**src/rtl/display_scan_ctrl.sv**
```systemverilog
// Display scan controller: accepts a grade value over valid/ready, clamps it,
// commits it to the display only at frame boundaries, and sequences the
// 2-bit digit select with optional leading-zero blanking.
module display_scan_ctrl #(
  parameter int unsigned REFRESH_DIV = 100000,
  parameter int unsigned MAX_VALUE   = 100,
  parameter bit          BLANK_LZ    = 1'b1
) (
  input  logic       clk,
  input  logic       rst_n,
  input  logic [7:0] value_in,
  input  logic       value_valid,
  output logic       value_ready,
  output logic [7:0] bin_out,
  output logic [1:0] anode_sel,
  output logic       frame_tick,
  output logic       clamped
);

  localparam int unsigned       PrescW    = (REFRESH_DIV > 1) ? $clog2(REFRESH_DIV) : 1;
  localparam logic [PrescW-1:0] PrescLast = PrescW'(REFRESH_DIV - 1);
  localparam logic [PrescW-1:0] PrescOne  = PrescW'(1);
  localparam logic [7:0]        MaxVal    = 8'(MAX_VALUE);

  typedef enum logic [1:0] {
    SlotOnes = 2'd0,
    SlotTens = 2'd1,
    SlotHund = 2'd2
  } slot_e;

  logic [PrescW-1:0] presc_q, presc_d;
  slot_e             slot_q, slot_d;
  logic [7:0]        bin_q, bin_d;
  logic [7:0]        pend_q, pend_d;
  logic              pend_full_q, pend_full_d;
  logic              clamped_q, clamped_d;
  logic              tick_q, tick_d;

  logic slot_adv;
  logic wrap;
  logic xfer;

  // Next-state: prescaler, slot sequencing, handshake capture and frame commit.
  always_comb begin
    slot_adv    = (presc_q == PrescLast);
    wrap        = slot_adv && (slot_q == SlotHund);
    xfer        = value_valid && value_ready;

    presc_d     = slot_adv ? '0 : presc_q + PrescOne;
    slot_d      = slot_q;
    bin_d       = bin_q;
    pend_d      = pend_q;
    pend_full_d = pend_full_q;
    clamped_d   = clamped_q;
    tick_d      = wrap;

    if (slot_adv) begin
      unique case (slot_q)
        SlotOnes: slot_d = SlotTens;
        SlotTens: slot_d = SlotHund;
        default:  slot_d = SlotOnes;
      endcase
    end

    if (wrap && pend_full_q) begin
      bin_d       = pend_q;
      pend_full_d = 1'b0;
    end

    // A transfer only happens with pending empty, so it never collides with
    // a commit; a value landing on the wrap edge waits for the next frame.
    if (xfer) begin
      pend_d      = (value_in > MaxVal) ? MaxVal : value_in;
      pend_full_d = 1'b1;
      clamped_d   = (value_in > MaxVal);
    end
  end

  // State registers with synchronous active-low reset.
  always_ff @(posedge clk) begin
    if (!rst_n) begin
      presc_q     <= '0;
      slot_q      <= SlotOnes;
      bin_q       <= '0;
      pend_q      <= '0;
      pend_full_q <= 1'b0;
      clamped_q   <= 1'b0;
      tick_q      <= 1'b0;
    end else begin
      presc_q     <= presc_d;
      slot_q      <= slot_d;
      bin_q       <= bin_d;
      pend_q      <= pend_d;
      pend_full_q <= pend_full_d;
      clamped_q   <= clamped_d;
      tick_q      <= tick_d;
    end
  end

  // Digit select decoded from flops only, blanking leading-zero slots.
  always_comb begin
    anode_sel = 2'b11;
    unique case (slot_q)
      SlotOnes: anode_sel = 2'b00;
      SlotTens: anode_sel = (BLANK_LZ && (bin_q < 8'd10))  ? 2'b11 : 2'b01;
      SlotHund: anode_sel = (BLANK_LZ && (bin_q < 8'd100)) ? 2'b11 : 2'b10;
      default:  anode_sel = 2'b11;
    endcase
  end

  assign value_ready = rst_n && !pend_full_q;
  assign bin_out     = bin_q;
  assign frame_tick  = tick_q;
  assign clamped     = clamped_q;

endmodule

```
**config.mk**
```make
export PLATFORM = asap7
export DESIGN_NAME = display_scan_ctrl
export DESIGN_NICKNAME = d
export VERILOG_FILES = /design/src/rtl/display_scan_ctrl.sv
export SDC_FILE = /design/constraint.sdc
export NUM_CORES = 1
export LEC_CHECK = 0
export BUFFER_PORTS_ARGS = -buffer_cell BUFx2_ASAP7_75t_R
export CORE_MARGIN = 1.2
export CORE_UTILIZATION = 58
export CORNER = BC
export DETAILED_ROUTE_END_ITERATION = 16
export GPL_TIMING_DRIVEN = 0
export PLACE_DENSITY = 0.81
export SLEW_MARGIN = 40
export SYNTH_ARGS = -nofsm -noshare
export SYNTH_HDL_FRONTEND = slang
export SYNTH_SLANG_ARGS = --single-unit
```
**constraint.sdc**
```tcl
# times in ps, capacitances in fF
create_clock -name clk -period 300 [get_ports clk]
set_clock_uncertainty 5 [all_clocks]
set_input_delay 0 -clock clk [delete_from_list [all_inputs] [get_ports clk]]
set_output_delay 0 -clock clk [all_outputs]
set_load 1 [all_outputs]
```
==> summary.txt, run 1 <==
Clock network
  • CTS Buf Count: 5
  • Clock Tree Buf Depth: 2
  • Post_cts resized: 0
  • Post-CTS Setup Inserts: 0
  • Clock latency at the later pin of the worst-skew pair: 37 ps
  • Clock-pin transition on the worst setup and hold timing paths: 23 ps
  • Root Buffer: BUFx2
  • CTS tree: done
  • H-tree depth: 2
  • Sink Count: 36
  • Hold_buf cts: 26

Worst setup path
  • CP endpoint kind: flip-flop
  • Crit-path slowest cell: DFFHQNx1
  • Worst path required time: 333 ps
  • Flop-to-flop setup slack: 54 ps
  • Most frequent CP cell: BUFx6f
  • Crit-path max FO: 10
  • CP max stage delay: 55 ps
  • Startpoint types: flip-flop
  • Kind of critical path: reg2reg
  • Arrival time worst endpoint: 279 ps
  • CP cell instances: OR5x1, BUFx6f, OR4x1, BUFx6f, OR3x2, BUFx6f, OA21x2, BUFx2

Die
  • Starting Density: 61.2%
  • Row cnt: 24
  • DIE AREA: 83.5 µm²
  • Die extent in x: 9.14 µm
  • Die height: 9.14 µm
  • Core Footprint: 43.0 µm²
  • Top Ports: 24

Logic synthesis
  • Synth async-reset ratio: 0%
  • Mapped cell area: 26.3 µm²
  • Yosys cell types: 28
  • Synth Net Count: 216
  • Register bit count reported by yosys: 36
  • Sequential-to-total area share from yosys stat: 39.9%
  • Mean Syn Cell Area: 0.128 µm²
  • Ys flop type: DFFHQNx1
  • Yosys warning count: 1
  • Syn Inst Count: 205

Timing
  • Fin crit period: 246 ps
  • Fin. Hold Viols: 0
  • Crit share post-route: 81.9%
  • RSZ-0062 raised after global routing: false
  • Achievable clock frequency: 4070 MHz
  • Slew HR: 86.0%
  • Final setup violating endpoints: 0
  • Setup TNS Final: 0 ps
  • Worst-Margin Slew: 44.8 ps
  • Slew Limit Fails: 0

Final layout
  • Final nets: 270
  • Final instance area: 31.8 µm²
  • Filler cell count in the final layout: 233
  • Ratio of cells with drive above 1 in the final layout: 42.5%
  • Area grow syn2layout: 20.9%
  • Diodes inserted: 0
  • Commonest cells after routing, fill and taps aside: BUFx2 (63), DFFHQNx1 (36), INVx1 (29), AND3x1 (13), OR3x1 (13)
  • Most common cell after layout, fill and taps aside: BUFx2

Route
  • Routed wl M4: 29 µm
  • Highest metal used: M5
  • Routed vias: 2,028
  • Initial DRT Pass Iterations: 3
  • Vias per cell: 6.61
  • Initial DRC count: 29
  • Wirelength per Cell: 1.63 µm
  • Final wirelength: 500 µm
  • M3 routed WL: 263 µm
  • Final ANT Viol Nets: 0
  • WL M2: 190 µm
  • # DRC: 0

Placement
  • Placed Area: 29.3 µm²
  • DP HPWL: 366 µm
  • RePlAce Congestion: 0.531
  • PortBufs: 21

Global route
  • Total congestion overflow: 0
  • Largest net degree at the start of global routing: 11
  • First-pass GRT wire length: 846 µm
  • Number of global-route vias before repair: 1,962
  • Total track usage: 7.52%

Run status
  • Status: finished, final reports clean

Flow run
  • Max-Cap Viols: 0

Pwr
  • Power per Cell Area: 10,300 nW/µm²
  • LEAKAGE: 20.4 nW
  • Overall power: 0.326 mW
  • VDD IR max: 2.78 mV

Hold path
  • Hold Path Class: in2reg
==> worst paths after layout <==
check                         from                  endpoint  depth (start not counted)
max          presc_q[0]$_SDFF_PP0_  pend_full_q$_SDFFE_PN0P_                          8
min                          rst_n     frame_tick$_SDFF_PN0_                          5
max reg2reg  presc_q[0]$_SDFF_PP0_  pend_full_q$_SDFFE_PN0P_                          8
min reg2reg  presc_q[3]$_SDFF_PP0_     presc_q[3]$_SDFF_PP0_                          2
==> cells by family after synthesis <==
| family | share of synthesized area [%] |
|---|---|
| XOR/XNOR | 2.44 |
| flip-flops | 39.9 |
| AND/OR/NAND/NOR | 33.3 |
| buffers and inverters | 9.25 |
| AO/OA/AOI/OAI | 15.0 |
| other | 0.166 |
==> metrics by stage <==
| step | setup slack (ps) | cells | hold slack (ps) | utilization, % |
|---|---|---|---|---|
| after floorplan | 80.5 | 205 | 0.171 | - |
| after global placement | 69.7 | 274 | 14.4 | 68.0 |
| final | 54.2 | 307 | 6.99 | 73.9 |
| after global routing | 49.9 | 307 | 8.24 | 73.9 |
| after detailed placement | 67.1 | 274 | 15.2 | 68.0 |
| after CTS | 57.0 | 307 | 6.37 | 73.9 |
==> sequential cells by signal (all words and copies together), names as in the netlist <==
name and cells:
slot_q 2, pend_q 7, clamped 1, frame_tick 1, bin_out 7, presc_q 17, pend_full_q 1
==> synthesized netlist by cell type (all sizes together) (4+ instances only) <==
master	instances	area, µm²
OA21	7	0.714
OR3	14	1.24
NAND2	11	0.962
INV	29	1.27
OAI21	4	0.467
AND2	4	0.350
DFFHQN	36	10.5
OR5	9	1.05
OR2	5	0.467
OR4	8	0.816
AND3	13	1.14
AND4	13	1.47
AO21	8	0.700
OA211	9	1.05
BUF	13	1.17
NOR2	5	0.437
==> report_power, final <==
group | switching, mW | total (mW) | internal [mW]
Sequential | 0.00366 | 0.188 | 0.185
Clock | 0.0575 | 0.107 | 0.0492
Combinational | 0.0139 | 0.0312 | 0.0172
Total | 0.0751 | 0.326 | 0.251
==> critical path: cells and delay by family, from the launching register on <==
family	cells	cell delay (ps)
AND/OR/NAND/NOR	3	98
buffers and inverters	4	67
flip-flops	1	55
AO/OA/AOI/OAI	1	18
==> routing by layer <==
layer	track usage [%]	vias up
M7	0	-
M6	0	0
M5	2.47	0
M4	1.86	20
M3	16.2	97
M2	15.5	1080
M1	-	831
==> final cells by class <==
type / count / area [µm²] / area share (%)
flip-flops and latches: 36 / 10.5 / 33.0
clock buffers: 7 / 0.671 / 2.11
inverters: 29 / 1.27 / 3.99
repair buffers: 47 / 3.43 / 10.8
tie cells: 1 / 0.0437 / 0.137
well taps: 48 / 1.40 / 4.40
plain buffers: 13 / 1.17 / 3.66
multi-input cells: 126 / 13.4 / 42.0
(Power assumes the default switching activity.)
==> inputs of run 2 (changes only) <==
- CORE_UTILIZATION: 58 -> 52
- PLACE_DENSITY: 0.81 -> 0.77
- clock period: 300 -> 215 ps (I/O delays scaled with it)
==> run 2 against run 1 <==
Effect of this change:
- non-clock buffer count rose by 5
- sequential cell count stayed put
- register-to-register slack worse by 48 ps
- die area is 8.5% higher
- global-route usage fell by 0.61 points
- final area grew 1.7%
- count of clock-buffer cells in the layout stayed put
- first-iteration DRC count is 6.9% lower
- sequential power up 39%
- routed wire length decreased by 3.0%
- hold slack got worse by 1.6 ps
- critical path type unchanged
- critical endpoint is now presc_q[7]$_SDFF_PP0_
- highest routed layer unchanged
==> summary.txt, run 2 (synthesis gave the netlist of run 1 again) <==
Clock network
  • H-tree depth: 2 (unchanged)
  • Clock latency at the later pin of the worst-skew pair: 38 ps (was 37 ps)
  • Clock-pin transition on the worst setup and hold timing paths: 24 ps (was 23 ps)
  • Clock Tree Buf Depth: 2 (unchanged)
  • CTS Buf Count: 5 (unchanged)
  • Sink Count: 36 (unchanged)
  • CTS tree: done (unchanged)
  • Root Buffer: BUFx2 (unchanged)

Global route
  • Total track usage: 6.90% (was 7.52%)
  • Largest net degree at the start of global routing: 11 (unchanged)
  • Number of global-route vias before repair: 1,829 (was 1,962)
  • Total congestion overflow: 0 (unchanged)
  • First-pass GRT wire length: 804 µm (was 846 µm)

Timing
  • Slew HR: 86.6% (was 86.0%)
  • Worst-Margin Slew: 43.0 ps (was 44.8 ps)
  • Crit share post-route: 97.2% (was 81.9%)
  • Fin crit period: 209 ps (was 246 ps)
  • RSZ-0062 raised after global routing: false (unchanged)
  • Final worst slack: 6.00 ps (was 54.2 ps)
  • Fin. Hold Viols: 0 (unchanged)
  • Setup TNS Final: 0 ps (unchanged)
  • Achievable clock frequency: 4780 MHz (was 4070 MHz)
  • Slew Limit Fails: 0 (unchanged)
  • Final setup violating endpoints: 0 (unchanged)
  • Worst hold margin: 5.37 ps (was 6.99 ps)

Placement
  • Number of instances in the placed design: 276 (was 274)
  • RePlAce Congestion: 0.521 (was 0.531)
  • PortBufs: 21 (unchanged)
  • Pre-CTS setup slack: -15.7 ps (was 67.1 ps)
  • DP HPWL: 339 µm (was 366 µm)

Final layout
  • Ratio of cells with drive above 1 in the final layout: 44.3% (was 42.5%)
  • Final Non-Filler Cells: 314 (was 307)
  • Area grow syn2layout: 22.9% (was 20.9%)
  • Commonest cells after routing, fill and taps aside: BUFx2 (62), DFFHQNx1 (34), INVx1 (29), AND3x1 (13), OR3x1 (13) (was BUFx2 (63), DFFHQNx1 (36), INVx1 (29), AND3x1 (13), OR3x1 (13))
  • Most common cell after layout, fill and taps aside: BUFx2 (unchanged)
  • Diodes inserted: 0 (unchanged)
  • Top reg by flops: presc_q (unchanged)
  • Final nets: 275 (was 270)
  • Largest register FFs: 17 (unchanged)

Die
  • Die height: 9.52 µm (was 9.14 µm)
  • Row cnt: 25 (was 24)
  • DIE AREA: 90.6 µm² (was 83.5 µm²)
  • Die extent in x: 9.52 µm (was 9.14 µm)
  • Top Ports: 24 (unchanged)
  • Core Footprint: 47.7 µm² (was 43.0 µm²)
  • Starting Density: 55.1% (was 61.2%)

Pwr
  • VDD IR max: 3.15 mV (was 2.78 mV)
  • Overall power: 0.457 mW (was 0.326 mW)
  • Power per Cell Area: 14,100 nW/µm² (was 10,300 nW/µm²)
  • LEAKAGE: 21.2 nW (was 20.4 nW)

Worst setup path
  • Kind of critical path: reg2reg (unchanged)
  • Arrival time worst endpoint: 241 ps (was 279 ps)
  • CP endpoint kind: flip-flop (unchanged)
  • Worst path required time: 247 ps (was 333 ps)
  • Crit-path max FO: 10 (unchanged)
  • Startpoint types: flip-flop (unchanged)

Route
  • Routed vias: 2,090 (was 2,028)
  • # DRC: 0 (unchanged)
  • Final ANT Viol Nets: 0 (unchanged)
  • Vias per cell: 6.66 (was 6.61)
  • Initial DRC count: 27 (was 29)
  • Final wirelength: 485 µm (was 500 µm)
  • Highest metal used: M5 (unchanged)
  • Routed wl M4: 48 µm (was 29 µm)
  • WL M2: 191 µm (was 190 µm)
  • Wirelength per Cell: 1.54 µm (was 1.63 µm)
  • M3 routed WL: 229 µm (was 263 µm)
  • Initial DRT Pass Iterations: 4 (was 3)

Flow run
  • Max-Cap Viols: 0 (unchanged)

Run status
  • Status: finished, final reports clean (unchanged)

Hold path
  • Hold Path Class: in2reg (unchanged)
run 2: report_power, final:
part / internal, mW / switching, mW / leakage (nW)
clock: 0.0686 / 0.0801 / 0.489
combinational: 0.0257 / 0.0216 / 14.7
sequential: 0.258 / 0.00313 / 5.98
total: 0.353 / 0.105 / 21.2
run 2: area by class of cell:
type / instances / area [µm²]
fill: 244 / 15.4
multi-input combinational: 126 / 13.4
sequential: 36 / 10.5
timing repair buffer: 52 / 3.88
tap: 50 / 1.46
inverter: 29 / 1.27
buffer: 13 / 1.17
clock buffer: 7 / 0.671
tie: 1 / 0.0437
run 2: through the flow:
stage,cell area (µm²),utilization [%]
global placement,29.3,61.4
detailed placement,29.3,61.4
CTS,32.4,67.8
finish,32.4,67.8
floorplan,26.3,-
global route,32.4,67.8
run 2: path summary, 6_finish.rpt:
check | start | to | slack (ps) | depth (start not counted)
setup / recovery | presc_q[1]$_SDFF_PP0_ | presc_q[7]$_SDFF_PP0_ | 6 | 7
hold / removal | rst_n | frame_tick$_SDFF_PN0_ | 5 | 5
setup reg to reg | presc_q[1]$_SDFF_PP0_ | presc_q[7]$_SDFF_PP0_ | 6 | 7
hold reg to reg | slot_q[1]$_SDFFE_PN0P_ | frame_tick$_SDFF_PN0_ | 46 | 2
run 2: timing repair:
action	in CTS	in global routing
setup buffers	6	0
gates resized for setup	1	0
endpoints found under the hold margin	29	0
setup endpoints to repair	10	0
hold buffers	25	0
run 2: metal layers:
| layer | track usage (%) | up-vias |
|---|---|---|
| M1 | - | 841 |
| M2 | 15.5 | 1115 |
| M3 | 13.1 | 114 |
| M4 | 2.74 | 20 |
| M5 | 2.28 | 0 |
| M6 | 0 | 0 |
| M7 | 0 | - |
run 2: worst max-delay path: stages (launching register included):
cell	delay, ps
DFFHQNx2	45
OR5x1	33
BUFx6f	16
OR4x1	30
BUFx6f	17
OR3x2	27
BUFx3	18
AND4x2	14
==> inputs of run 3 (changes only) <==
- RECOVER_POWER: default -> 50
==> run 3 against run 2 <==
Effect of this change:
- sequential cell count unchanged
- non-clock buffer count unchanged
- first-iteration DRC count unchanged
- total power about the same
- register-to-register slack about the same
- die area unchanged
- global-route usage unchanged
- clock power about the same
- critical path type unchanged
- highest routed layer unchanged
==> summary.txt, run 3 (synthesis gave the netlist of run 1 again) <==
Worst setup path
  • Most frequent CP cell: BUFx6f (unchanged)
  • CP endpoint kind: flip-flop (unchanged)
  • Worst reg2reg path endpoint: presc_q[7]$_SDFF_PP0_ (unchanged)
  • CP cell instances: OR5x1, BUFx6f, OR4x1, BUFx6f, OR3x2, BUFx3, AND4x2 (unchanged)
  • Flop-to-flop setup slack: 6 ps (about the same)
  • Worst Setup SP: presc_q[1]$_SDFF_PP0_ (unchanged)
  • Arrival time worst endpoint: 241 ps (about the same)
  • Reg2reg start: presc_q[1]$_SDFF_PP0_ (unchanged)
  • Kind of critical path: reg2reg (unchanged)
  • Worst path required time: 247 ps (about the same)
  • Crit-path slowest cell: DFFHQNx2 (unchanged)
  • CP max stage delay: 45 ps (about the same)
  • Crit-path max FO: 10 (unchanged)
  • Startpoint types: flip-flop (unchanged)
  • Worst reg2reg path depth: 7 (unchanged)
  • Worst Setup EP: presc_q[7]$_SDFF_PP0_ (unchanged)

Global route
  • Total congestion overflow: 0 (unchanged)
  • Largest net degree at the start of global routing: 11 (unchanged)
  • Total track usage: 6.90% (unchanged)
  • First-pass GRT wire length: 804 µm (unchanged)
  • Number of global-route vias before repair: 1,829 (unchanged)

Route
  • Vias per cell: 6.66 (unchanged)
  • M3 routed WL: 229 µm (unchanged)
  • Routed wl M4: 48 µm (unchanged)
  • Routed vias: 2,090 (unchanged)
  • WL M2: 191 µm (unchanged)
  • Final wirelength: 485 µm (unchanged)
  • Wirelength per Cell: 1.54 µm (unchanged)
  • Initial DRC count: 27 (unchanged)
  • # DRC: 0 (unchanged)
  • Initial DRT Pass Iterations: 4 (unchanged)
  • Highest metal used: M5 (unchanged)
  • Final ANT Viol Nets: 0 (unchanged)

Die
  • DIE AREA: 90.6 µm² (unchanged)
  • Core Footprint: 47.7 µm² (unchanged)
  • Die height: 9.52 µm (unchanged)
  • Top Ports: 24 (unchanged)
  • Die extent in x: 9.52 µm (unchanged)
  • Row cnt: 25 (unchanged)
  • Starting Density: 55.1% (unchanged)

Timing
  • Slew Limit Fails: 0 (unchanged)
  • Setup TNS Final: 0 ps (unchanged)
  • RSZ-0062 raised after global routing: false (unchanged)
  • Worst-Margin Slew: 43.0 ps (unchanged)
  • Final worst slack: 6.00 ps (unchanged)
  • Fin. Hold Viols: 0 (unchanged)
  • Crit share post-route: 97.2% (unchanged)
  • Final setup violating endpoints: 0 (unchanged)
  • Worst hold margin: 5.37 ps (unchanged)
  • Achievable clock frequency: 4780 MHz (unchanged)
  • Fin crit period: 209 ps (unchanged)
  • Slew HR: 86.6% (unchanged)

Hold path
  • Hold Path Class: in2reg (unchanged)

Clock network
  • Sink Count: 36 (unchanged)
  • CTS tree: done (unchanged)
  • Root Buffer: BUFx2 (unchanged)
  • Clock Tree Buf Depth: 2 (unchanged)
  • H-tree depth: 2 (unchanged)
  • Clock-pin transition on the worst setup and hold timing paths: 24 ps (about the same)
  • Clock latency at the later pin of the worst-skew pair: 38 ps (about the same)
  • CTS Buf Count: 5 (unchanged)

Final layout
  • Commonest cells after routing, fill and taps aside: BUFx2 (63), DFFHQNx1 (34), INVx1 (29), AND3x1 (13), OR3x1 (13) (was BUFx2 (62), DFFHQNx1 (34), INVx1 (29), AND3x1 (13), OR3x1 (13))
  • Final nets: 275 (unchanged)
  • Largest register FFs: 17 (unchanged)
  • Ratio of cells with drive above 1 in the final layout: 44.3% (unchanged)
  • Diodes inserted: 0 (unchanged)
  • Final core occ: 67.8% (about the same)
  • Most common cell after layout, fill and taps aside: BUFx2 (unchanged)
  • Area grow syn2layout: 22.9% (about the same)
  • Final instance area: 32.4 µm² (about the same)
  • Final Non-Filler Cells: 314 (unchanged)
  • Top reg by flops: presc_q (unchanged)

Pwr
  • VDD IR max: 3.15 mV (about the same)
  • Power per Cell Area: 14,100 nW/µm² (about the same)
  • Overall power: 0.457 mW (about the same)
  • LEAKAGE: 21.2 nW (about the same)

Flow run
  • Max-Cap Viols: 0 (unchanged)

Run status
  • Status: finished, final reports clean (unchanged)

Placement
  • DP HPWL: 339 µm (unchanged)
  • RePlAce Congestion: 0.521 (unchanged)
  • Placed Area: 29.3 µm² (unchanged)
  • Number of instances in the placed design: 276 (unchanged)
  • Pre-CTS setup slack: -15.7 ps (unchanged)
  • PortBufs: 21 (unchanged)
==> run 3: worst min-delay path by stage <==
stage / start / endpoint / slack, ps / cells after the start
5_1_grt: rst_n / frame_tick$_SDFF_PN0_ / 6 / 5
6_report: rst_n / frame_tick$_SDFF_PN0_ / 5 / 5
3_3_place_gp: value_in[0] / pend_q[0]$_SDFFE_PN0P_ / 14 / 3
2_1_floorplan: value_in[0] / pend_q[0]$_SDFFE_PN0P_ / 0.2 / 2
4_1_cts: rst_n / frame_tick$_SDFF_PN0_ / 5 / 5
3_5_place_dp: value_in[0] / pend_q[0]$_SDFFE_PN0P_ / 15 / 3
==> run 3: worst max-delay path, delay by kind of cell (launching register included) <==
kind          cells  cell delay (ps)
buf+inv           3               52
flops             1               45
simple gates      4              104
==> run 3: timing repair <==
item | 4_1_cts | 5_1_grt
hold buffers | 25 | 0
resized for setup | 1 | 0
hold endpoints to repair | 29 | 0
setup buffers | 6 | 0
endpoints found under the setup margin | 10 | 0
==> run 3: final cells by class <==
cell class	instances	area (µm²)
buffer	13	1.17
clock buffer	7	0.671
fill	243	15.4
inverter	29	1.27
multi-input combinational	126	13.4
sequential	36	10.5
tap	50	1.46
tie	1	0.0437
timing repair buffer	52	3.86
==> run 3: report_power, final <==
group          total, mW  leakage, nW  internal [mW]  switching (mW)
logic             0.0472         14.7         0.0255          0.0216
clock network      0.149        0.489         0.0686          0.0801
registers          0.261         5.98          0.258         0.00311
total              0.457         21.2          0.352           0.105
==> run 3: metal layers <==
| metal | vias to the layer above | track usage (%) |
|---|---|---|
| M1 | 841 | - |
| M2 | 1115 | 15.5 |
| M3 | 114 | 13.1 |
| M4 | 20 | 2.74 |
| M5 | 0 | 2.28 |
| M6 | 0 | 0 |
| M7 | - | 0 |
